<file path="config.mk">
export PLATFORM = ihp-sg13g2
export DESIGN_NAME = simd_buf_write_queue
export DESIGN_NICKNAME = d
export VERILOG_FILES = /design/src/rtl/simd_buf_write_queue.sv
export SDC_FILE = /design/constraint.sdc
export NUM_CORES = 1
export LEC_CHECK = 0
export BUFFER_PORTS_ARGS = -buffer_cell sg13g2_buf_2
export CORE_UTILIZATION = 45
export CTS_CLUSTER_DIAMETER = 120
export DETAILED_ROUTE_END_ITERATION = 7
export GPL_ROUTABILITY_DRIVEN = 0
export PLACE_DENSITY = 0.77
export SLEW_MARGIN = 40
export SYNTH_ARGS = -nofsm -noshare
export SYNTH_HDL_FRONTEND = slang
export SYNTH_SLANG_ARGS = --single-unit
</file>
<file path="constraint.sdc">
create_clock -name clk -period 1.7 [get_ports clk]
set_clock_uncertainty 0.05 [all_clocks]
set_input_delay 0.255 -clock clk [delete_from_list [all_inputs] [get_ports clk]]
set_output_delay 0.255 -clock clk [all_outputs]
set_load 0.02 [all_outputs]
</file>
<file path="src/rtl/simd_buf_write_queue.sv">
// SIMD result write queue: buffers namespace writes and drains them one namespace per handshake.
// Multi-hot requests are serialised lowest namespace first before the entry is popped.
module simd_buf_write_queue #(
  parameter int NUM_NS     = 6,
  parameter int ADDR_WIDTH = 32,
  parameter int DATA_WIDTH = 64,
  parameter int DEPTH      = 8
) (
  input  logic                       clk,
  input  logic                       reset,
  input  logic [NUM_NS-1:0]          wr_req_in,
  input  logic [ADDR_WIDTH-1:0]      wr_addr_in,
  input  logic [DATA_WIDTH-1:0]      wr_data_in,
  output logic                       in_ready,
  output logic                       out_valid,
  output logic [NUM_NS-1:0]          out_ns_sel,
  output logic [ADDR_WIDTH-1:0]      out_addr,
  output logic [DATA_WIDTH-1:0]      out_data,
  input  logic                       out_ready,
  output logic [$clog2(DEPTH):0]     occupancy,
  output logic                       idle,
  output logic                       overflow,
  input  logic                       clr_overflow
);

  localparam int PW = $clog2(DEPTH);
  localparam int OW = PW + 1;

  logic [NUM_NS-1:0]     req_mem  [DEPTH];
  logic [ADDR_WIDTH-1:0] addr_mem [DEPTH];
  logic [DATA_WIDTH-1:0] data_mem [DEPTH];

  logic [PW-1:0]     rptr, wptr;
  logic [OW-1:0]     occ;
  logic [NUM_NS-1:0] sent_mask;
  logic [NUM_NS-1:0] rem_mask;
  logic [NUM_NS-1:0] low_sel;
  logic              full, enq, drop, handshake, last_bit, pop;

  // Remaining namespaces of the head are its request minus those already written.
  assign rem_mask  = req_mem[rptr] & ~sent_mask;
  assign low_sel   = rem_mask & (~rem_mask + NUM_NS'(1));

  assign full      = (occ == OW'(DEPTH));
  assign enq       = (|wr_req_in) && !full;
  assign drop      = (|wr_req_in) && full;
  assign out_valid = (occ != '0);
  assign handshake = out_valid && out_ready;
  assign last_bit  = ((rem_mask & ~low_sel) == '0);
  assign pop       = handshake && last_bit;

  assign in_ready   = !full;
  assign idle       = (occ == '0);
  assign occupancy  = occ;
  assign out_ns_sel = out_valid ? low_sel : '0;
  assign out_addr   = out_valid ? addr_mem[rptr] : '0;
  assign out_data   = out_valid ? data_mem[rptr] : '0;

  // Storage needs no reset: every read is gated by out_valid.
  always_ff @(posedge clk) begin
    if (enq) begin
      req_mem[wptr]  <= wr_req_in;
      addr_mem[wptr] <= wr_addr_in;
      data_mem[wptr] <= wr_data_in;
    end
  end

  always_ff @(posedge clk) begin
    if (reset) begin
      rptr      <= '0;
      wptr      <= '0;
      occ       <= '0;
      sent_mask <= '0;
      overflow  <= 1'b0;
    end else begin
      if (enq)
        wptr <= wptr + PW'(1);
      if (pop) begin
        rptr      <= rptr + PW'(1);
        sent_mask <= '0;
      end else if (handshake) begin
        sent_mask <= sent_mask | low_sel;
      end
      case ({enq, pop})
        2'b10:   occ <= occ + OW'(1);
        2'b01:   occ <= occ - OW'(1);
        default: occ <= occ;
      endcase
      // A fresh drop wins over a coincident clear.
      if (drop)
        overflow <= 1'b1;
      else if (clr_overflow)
        overflow <= 1'b0;
    end
  end

endmodule

</file>
**Yosys cells after proc, flatten, opt, wreduce, memory -nomap -nowiden**

Memories as Yosys holds them, arrays and structs flattened. A register that Yosys moved wholly into a read port is not among the register bits.
Cells that the tools add are included.
Widths: inputs -> output; s select.

- Input bits: 106
- Register bits: 17
- Memory bits (writable): 816
- Output and inout port bits: 110
- Logic and storage cells: 49
- Memories kept: 3

Memories:

| name | depth | bits a word | read ports | clocked after Yosys merged registers in | write ports | line | RTL |
|---|---|---|---|---|---|---|---|
| data_mem | 8 | 64 | 1 | 1 | 1 | 31 | `logic [DATA_WIDTH-1:0] data_mem [DEPTH];` |
| addr_mem | 8 | 32 | 1 | 1 | 1 | 30 | `logic [ADDR_WIDTH-1:0] addr_mem [DEPTH];` |
| req_mem | 8 | 6 | 1 | 1 | 1 | 29 | `logic [NUM_NS-1:0] req_mem [DEPTH];` |

- Equality and inequality tests: 3
- Multiplexer cells: 14
- Bitwise gates (word level): 7
- Reduce and logical (&&, ||, !) cells: 12
- Add/subtract/negate cells: 5

Operator list:

| operator | number |
|---|---|
| $mux 64 | 1 |
| $mux 32 | 1 |
| $and 6x6->6 | 3 |
| $mux 3 | 6 |
| $not 6->6 | 3 |
| $pmux 4 s2 | 1 |
| $add 3x1->3 const B | 2 |
| $add 6x1->6 const B | 1 |
| $logic_not 6->1 | 1 |
| $mux 6 | 1 |
| $or 6x6->6 | 1 |
| $reduce_or 6->1 | 1 |
| $add 4x1->4 const B | 1 |
| $eq 4x4->1 const B | 1 |
| $logic_and 1x1->1 | 4 |
| $logic_not 4->1 | 1 |
| $mux 1 | 4 |
| $reduce_bool 2->1 | 2 |
| $reduce_bool 4->1 | 1 |
| $sub 4x1->4 const B | 1 |
| $eq 2x1->1 const B | 1 |
| $eq 2x2->1 const B | 1 |
| $reduce_or 2->1 | 1 |
| $logic_not 1->1 | 1 |

**Logic depth before layout (Yosys ltp)**

Gate-level depths: netlist of run 1.

- Depth in word-level cells: 11
- Mapped depth: 13

**Worst setup path after synthesis of run 1**

OpenSTA, ideal clock, no wires.

- Path type: register to register
- From: register (tool-made name)
- To: register occ[1] (netlist: occupancy[1])
- Data arrival time: 1570 ps
- Required time: 1528 ps
- Setup slack: -42 ps
- Path buffers: 4
- Period minus slack after synthesis: 1742 ps
- Cell stages (with the launch flop): 12
- Setup time: 122 ps
- Cells stage by stage: dfrbpq_1 -> buf_8 -> buf_16 -> mux4_1 -> mux2_1 -> buf_4 -> a221oi_1 -> nor2b_2 -> a221oi_1 -> buf_8 -> mux2_1 -> mux2_1

RTL lines:

| what | line | RTL |
|---|---|---|
| end signal, assigned | 85 | `2'b10: occ <= occ + OW'(1);` |
| end signal, assigned | 86 | `2'b01: occ <= occ - OW'(1);` |
| end, declared | 34 | `logic [OW-1:0] occ;` |

==> metrics, run 1 <==
area grow syn2layout 31.4%; filler cell count slightly below 7000; CP max stage cell mux4_1; CP Buf/Inv Count 4; pins over their fanout limit 1; most common cell after layout, fill and taps aside tiehi; Top-Level Pins 216; vias in the first global route 24800; gr ovfl total 0; VDD IR max between 10 and 15 mV; YS warnings 1; fin cells between 3000 and 4000; Slew Limit Headroom approximately 90%; Layout Nets 3961; Largest stage delay, worst path 0.24 ns; antenna violations before repair 1; RSZ-0062 raised after global routing yes; synthesized instance count between 2000 and 3000; latest clock arrival within the worst-skew pair approximately 0.35 ns; CP Launch Type flop; Syn Std Cell Area 69900 µm²; # rows 103; die area approximately 180000 µm²; H-tree depth 4; status finished with violations; Slew Limit Fails 0; CTS max path bufs 3; Setup WS post-layout -0.260 ns; # diodes 0; TritonCTS clock tree built; root buffer cell buf_16; IO Port Bufs ~220; Largest delay share family, worst path multiplexers; fin crit period around 2.0 ns; Hold Vio Cnt, Final 0; first-pass GRT wire length about 190 mm; TritonCTS Sinks around 840; sequential fraction of the synthesis area ~59%; Cell Count Post-Placement 3683; CTS Buf Count roughly 120; Syn Area/Cell between 20 and 30 µm²; Netlist cell types 35; Min-Delay Path Class primary input to flop; most frequent cells in the layout tiehi, dfrbpq_1, mux2_1; WP data required roughly 1.4 ns; via count 22100; Leak roughly 4700 nW; DR WL/cell between 30 and 40 µm; Total Routed Length about 130 mm; WL Metal3 ~56 mm; Worst Tran Pin Value roughly 0.22 ns; critical path peak fanout 5; crit-path cells mux4_1 -> mux2_1 -> buf_2 -> nand2_2 -> buf_2 -> nand2_2 -> or3_1 -> buf_2 -> nor2_2 -> buf_8; endpoint type of the worst setup path output pin; max cap viols 0; DRC violations left 0; Worst EP arrival roughly 1.7 ns; First-pass DRT Iterations 4; fraction of final layout cells sized beyond drive strength 1 around 22%; violated checks fanout limit, setup timing; Core Util, Final 59.9%; footprint of the multi-input gates about 27000 µm²; # Taps 0; Routed Antenna Nets 0; Die X approximately 430 µm; Finish-stage setup viols 93; initial detailed-routing violation count around 870; Starting Density a little under half; FF/Latch Area between 40000 and 50000 µm²; Power, Total roughly 67 mW; clk slew on worst S/H paths ~0.03 ns; Max Clk Rate 0.510 GHz; most frequent CP cell buf_2; Die Ht between 400 and 500 µm; pwr/cell area between 700 and 800 nW/µm²; DR WL Metal4 1.10 mm; via/cell ratio 5.73; detailed-placement wirelength estimate about 91 mm; Min Hold Slack a little over 0.08 ns; Yosys reg bits between 800 and 900; Core Box Area 153000 µm²; Tcrit/Tclk final 115%; CP Class flop to output pin; gr usage total approximately 9%; pin count of the biggest net entering global routing 17; Metal2 WL about 69 mm
Yosys cell counts, drive strengths merged:
| cell type | number | area share (%) |
|---|---|---|
| xor2 | 1 | 0.021 |
| dfrbpq | 836 | 59 |
| a21o | 1 | 0.018 |
| buf | 294 | 3.9 |
| nor4 | 1 | 0.016 |
| xnor2 | 3 | 0.062 |
| a21oi | 107 | 1.4 |
| or3 | 3 | 0.055 |
| nor3 | 3 | 0.049 |
| and2 | 5 | 0.065 |
| or2 | 1 | 0.013 |
| a221oi | 2 | 0.042 |
| nand2b | 106 | 1.4 |
| nor2 | 22 | 0.23 |
| a22oi | 4 | 0.062 |
| nand3 | 4 | 0.052 |
| mux4 | 204 | 11 |
| and4 | 2 | 0.042 |
| nor2b | 11 | 0.15 |
| o21ai | 3 | 0.039 |
| or4 | 1 | 0.021 |
| nand2 | 110 | 1.1 |
| tiehi | 1 | 0.010 |
| mux2 | 824 | 21 |
| inv | 9 | 0.073 |
| nand4 | 3 | 0.047 |
| nand3b | 2 | 0.036 |
layer usage:
metal   share of wire (%)  track usage (%)  vias up
Metal1                  -                -    11900
Metal2                 55             21.1    10100
Metal3                 44             14.4      166
Metal4               0.87           0.0362        2
Metal5              0.044                0        -
registers in the layout (all words and copies together) (netlist names), named ones only:
name	cells
data_mem	512
sent_mask	6
req_mem	48
occupancy	4
overflow	1
rptr	3
wptr	3
addr_mem	256
worst register-to-register path, stage delays in order (launching register included):
cell and delay [ns]:
dfrbpq_2 0.19, buf_8 0.09, mux4_1 0.22, mux2_1 0.15, buf_2 0.10, a221oi_1 0.17, nor2b_2 0.17, a221oi_1 0.13
buf_8 0.11, buf_16 0.08, mux2_1 0.13, mux2_1 0.15
layout make-up:
type                       count  area share (%)
tie                          836            6.61
inverter                       9          0.0553
clock buffer                 130            6.40
multi-input combinational   1423            29.3
clock inverter                 1         0.00593
sequential                   836            44.6
timing repair buffer         627            13.0
metrics by stage:
step / area [µm²] / setup WS (ns) / TNS (ns)
finish: 91800 / -0.260 / -5.20
global route: 91800 / -0.439 / -23.39
CTS: 90300 / -0.293 / -19.05
detailed placement: 81000 / -0.322 / -8.48
global placement: 81000 / -0.176 / -15.87
floorplan: 76000 / -0.0306 / -0.110
cells by family after synthesis:
logic type,after synthesis,synth area share [%]
mux,1028,32.5
flops,836,58.6
buf+inv,303,3.94
simple gates,274,3.29
compound gates,117,1.56
xor+xnor,4,0.0831
other cells,1,0.0104
final timing paths:
| kind | to | start | depth (start not counted) | slack [ns] |
|---|---|---|---|---|
| max | out_ns_sel[5] | flop | 10 | -0.26 |
| min | wptr[2] | reset | 2 | 0.08 |
| max reg2reg | occupancy[2] | flop | 11 | -0.17 |
| min reg2reg | overflow | overflow | 2 | 0.25 |
power breakdown:
part	switching, mW	internal [mW]
clock network	5.77	11.0
registers	2.34	35.5
logic	4.66	8.04
repair_timing:
item / in CTS / in global routing
resized for setup: 407 / 179
hold buffers: 1 / 1
setup buffers: 43 / 21
endpoints found under the setup margin: 126 / 128
endpoints found under the hold margin: 1 / 3
pin swaps: 60 / 75
Note: power is estimated with default switching activity, not from simulation.
==> run 2, diff against run 1 <==
PLACE_DENSITY = 0.74   (was 0.77)
clock period = 2.3 ns   (was 1.7 ns; I/O delays follow)
==> metrics, run 2 (synthesis gave the netlist of run 1 again) <==
endpoint type of the worst setup path output pin; pwr/cell area about 560 nW/µm²; # rows between 100 and 150; filler cell count between 7000 and 8000; CTS max path bufs 3; latest clock arrival within the worst-skew pair ~0.36 ns; Setup WS post-layout between 0.15 and 0.2 ns; area grow syn2layout 21.1%; Hold Vio Cnt, Final 0; # diodes 0; critical path peak fanout 8; fin area about 85000 µm²; Slew Limit Fails 0; fin crit period between 2 and 2.5 ns; root buffer cell buf_16; Finish-stage setup viols 0; max layer used Metal5; FF/Latch Area between 40000 and 50000 µm²; Die Ht around 430 µm; pins over their fanout limit 1; Core Util, Final 55.2%; via/cell ratio between 5 and 6; top flop regs data_mem: 512 flops, addr_mem: 256 flops, req_mem: 48 flops; Metal2 WL 64.2 mm; most frequent CP cell buf_2; number of flip-flops in the largest register 512; TritonCTS clock tree built; CP max stage cell dfrbpq_2; Largest stage delay, worst path approximately 0.26 ns; Largest Register data_mem; detailed-placement wirelength estimate 89.8 mm; via count roughly 21000; Min-Delay Path Class primary input to flop; CTS Buf Count between 100 and 150; # Taps 0; Tcrit/Tclk final roughly nine tenths; Core Box Area 153000 µm²; Slew Limit Headroom 86.2%; RSZ-0062 raised after global routing yes; Largest delay share family, worst path buffers and inverters; Routed Antenna Nets 0; Max Clk Rate between 0.4 and 0.5 GHz; Leak about 5000 nW; DR WL/cell around 32 µm; First-pass DRT Iterations 5; gr usage total under 10%; cell area after placement roughly 80000 µm²; Worst EP arrival 1.72 ns; antenna violations before repair 0; pre-CTS WS -0.289 ns; most common cell after layout, fill and taps aside tiehi; CP Class flop to output pin; crit-path cells buf_2 -> buf_8 -> buf_2 -> buf_4 -> mux4_1 -> nand2b_1 -> a21oi_1 -> buf_2; WP data required ~1.9 ns; Worst Tran Pin Value about 0.35 ns; violated checks fanout limit; CP Launch Type flop; vias in the first global route roughly 24000; Total Routed Length about 120 mm; initial detailed-routing violation count 815; Top-Level Pins 216; pin count of the biggest net entering global routing 17; clk slew on worst S/H paths 0.03 ns; Die X between 400 and 500 µm; TritonCTS Sinks roughly 840; DRC violations left 0; footprint of the multi-input gates about 26000 µm²; gr ovfl total 0; H-tree depth 4; CP Buf/Inv Count 5; max cap viols 0; VDD IR max 10.4 mV; die area around 180000 µm²; first-pass GRT wire length 183 mm; Layout Nets slightly below 4000; most frequent cells in the layout tiehi, dfrbpq_1, mux2_1; IO Port Bufs around 220; fraction of final layout cells sized beyond drive strength 1 roughly 14%; WL Metal3 between 50 and 60 mm; status finished with violations; Starting Density a little under half; DR WL Metal4 roughly 600 µm
-- run 2: layout make-up --
class,count,area share [%]
inverter,9,0.0600
timing repair buffer,525,6.42
tie,836,7.17
sequential,836,48.4
clock buffer,130,6.97
clock inverter,3,0.0279
multi-input combinational,1423,31.0
-- run 2: path summary, 6_finish.rpt --
path	startpoint	to	slack (ns)	depth (start not counted)
max	flop	out_addr[21]	0.19	8
min	clr_overflow	overflow	0.14	3
max reg2reg	flop	rptr[1]	0.29	11
min reg2reg	sent_mask[0]	sent_mask[0]	0.23	2
-- run 2: report_power, final --
group | total (mW) | switching, mW | internal [mW]
logic | 7.24 | 2.90 | 4.33
registers | 27.9 | 1.70 | 26.2
clock network | 12.5 | 4.29 | 8.20
total | 47.7 | 8.89 | 38.8
-- run 2: what timing repair did --
action / 4_1_cts / 5_1_grt
setup buffers: 2 / 5
hold endpoints to repair: 1 / 0
hold buffers: 1 / 0
pin swaps: 0 / 1
setup endpoints to repair: 98 / 74
gates resized for setup: 36 / 33
-- run 2: worst reg2reg max path, stage by stage (launching register included) --
cell	delay, ns
dfrbpq_2	0.28
buf_4	0.17
buf_4	0.13
mux4_1	0.17
mux2_1	0.16
a22oi_1	0.13
and4_1	0.18
a221oi_1	0.04
buf_1	0.18
buf_1	0.13
nand3b_1	0.12
a21oi_1	0.12
-- run 2: per-stage QoR --
step | setup TNS, ns | cells | hold slack, ns | power (mW)
6_report | 0 | 3762 | 0.141 | 47.7
5_1_grt | -0.0226 | 3762 | 0.0633 | 49.4
4_1_cts | 0 | 3757 | 0.0657 | 47.9
3_5_place_dp | -119.04 | 3621 | 0.224 | 35.3
3_3_place_gp | -47.24 | 3621 | 0.224 | 35.1
2_1_floorplan | 0 | 3398 | 0.212 | 32.9
-- run 2: layer usage --
layer   global-route usage (%)  vias to the layer above
Metal5                       0                        -
Metal4                       0                        2
Metal3                    14.6                      110
Metal2                    19.7                     9670
Metal1                       -                    11700
==> run 3, diff against run 2 <==
==> constraint.sdc (replaced) <==
create_clock -name clk -period 2.3 [get_ports clk]
set_clock_uncertainty 0.05 [all_clocks]
set_input_delay 0.115 -clock clk [delete_from_list [all_inputs] [get_ports clk]]
set_output_delay 0.115 -clock clk [all_outputs]
set_load 0.02 [all_outputs]
==> metrics, run 3 (synthesis gave the netlist of run 1 again) <==
endpoint type of the worst setup path output pin; antenna violations before repair 0; initial detailed-routing violation count 825; Routed Antenna Nets 0; RSZ-0062 raised after global routing no; Core Box Area 153000 µm²; pins over their fanout limit 1; H-tree depth 4; most common cell after layout, fill and taps aside tiehi; First-pass DRT Iterations 4; gr usage total approximately 8.6%; IO Port Bufs about 220; DR WL/cell about 32 µm; Worst EP arrival 1.93 ns; cell area after placement about 80000 µm²; CTS max path bufs 3; Top-Level Pins approximately 220; detailed-placement wirelength estimate 89.7 mm; TritonCTS clock tree built; Hold Vio Cnt, Final 0; # Taps 0; Slew Limit Headroom about 77%; CP Class flop to output pin; via count between 20000 and 25000; most frequent cells in the layout tiehi, dfrbpq_1, mux2_1; first-pass GRT wire length ~190 mm; pre-CTS WS between 0.15 and 0.2 ns; Setup WS post-layout 0.201 ns; violated checks fanout limit; Starting Density a little under half; number of flip-flops in the largest register a little over 500; vias in the first global route ~24000; CP Launch Type flop; top flop regs data_mem: 512 flops, addr_mem: 256 flops, req_mem: 48 flops; Worst Tran Pin Value ~0.56 ns; Tcrit/Tclk final about 91%; pwr/cell area 558 nW/µm²; gr ovfl total 0; setup tns final 0 ns; pin count of the biggest net entering global routing 17; Cell Count Post-Placement 3607; fraction of final layout cells sized beyond drive strength 1 between 10% and 20%; # diodes 0; critical path peak fanout 8; clk slew on worst S/H paths ~0.030 ns; Total Routed Length between 100 and 150 mm; filler cell count 7570; status finished with violations; latest clock arrival within the worst-skew pair between 0.3 and 0.4 ns; Leak approximately 4900 nW; Die Ht between 400 and 500 µm; max cap viols 0; DRC violations left 0; # rows between 100 and 150; VDD IR max ~13 mV; Slew Limit Fails 0; fin cells between 3000 and 4000; Die X 429 µm; Largest Register data_mem; Min-Delay Path Class primary input to flop; Setup Buffers After CTS 0; die area 184000 µm²; area grow syn2layout 22.0%; fin crit period between 2 and 2.5 ns; WP data required between 2 and 2.5 ns; root buffer cell buf_16; Max Clk Rate roughly 0.48 GHz; TritonCTS Sinks ~840; CTS Buf Count roughly 120; via/cell ratio ~5.7; Finish-stage setup viols 0; Core Util, Final between 50 and 60%; fin area between 80000 and 90000 µm²; Layout Nets between 3000 and 4000
-- run 3: cell types whose count changed in the layout (fill, tap and decap cells not counted), sizes merged --
cell         previous run  this run
dlygate4sd3             1        99
inv                    12        11
buf                   654       632
-- run 3: metal layers --
metal / GRT usage (%) / up-vias / routed length [µm]
Metal5: 0 / - / 5
Metal4: 0 / 2 / 1040
Metal3: 14.5 / 147 / 56600
Metal2: 20.4 / 10100 / 65700
Metal1: - / 11800 / -
-- run 3: worst paths after layout --
check,from,to,slack (ns),cells past startpoint
worst max-delay path,flop,out_data[31],0.20,7
worst min-delay path,wr_req_in[0],req_mem[7][0],0.1,3
worst max register to register,flop,occupancy[1],0.21,9
worst min register to register,sent_mask[0],sent_mask[0],0.24,2
-- run 3: area by class of cell --
cell class	count	area (µm²)	area share (%)
Multi-Input combinational cell	1423	26200	30.7
Inverter	9	50.8	0.0596
Sequential cell	836	41000	48.0
Timing Repair Buffer	602	6160	7.23
Clock inverter	2	14.5	0.0170
Tie cell	836	6070	7.12
Clock buffer	129	5850	6.86
-- run 3: what timing repair did --
action | 4_1_cts | 5_1_grt
hold buffers | 99 | 0
hold endpoints to repair | 776 | 0
resized for setup | 27 | 25
setup endpoints to repair | 66 | 63
-- run 3: worst max-delay path, stage by stage, from the launching register on --
cell	delay, ns
dfrbpq_1	0.19
buf_2	0.22
buf_2	0.25
buf_1	0.31
mux4_1	0.25
nand2_1	0.06
a21oi_1	0.15
buf_2	0.15
-- run 3: power breakdown --
part	switching, mW	internal, mW
registers	1.67	26.2
clock network	4.31	8.14
logic	2.94	4.30
-- run 3: through the flow --
| step | hold slack (ns) | total power, mW |
|---|---|---|
| finish | 0.0975 | 47.6 |
| global route | 0.0517 | 49.3 |
| CTS | 0.0370 | 47.8 |
| detailed placement | 0.228 | 35.2 |
| global placement | 0.240 | 35.0 |
| floorplan | 0.205 | 32.9 |
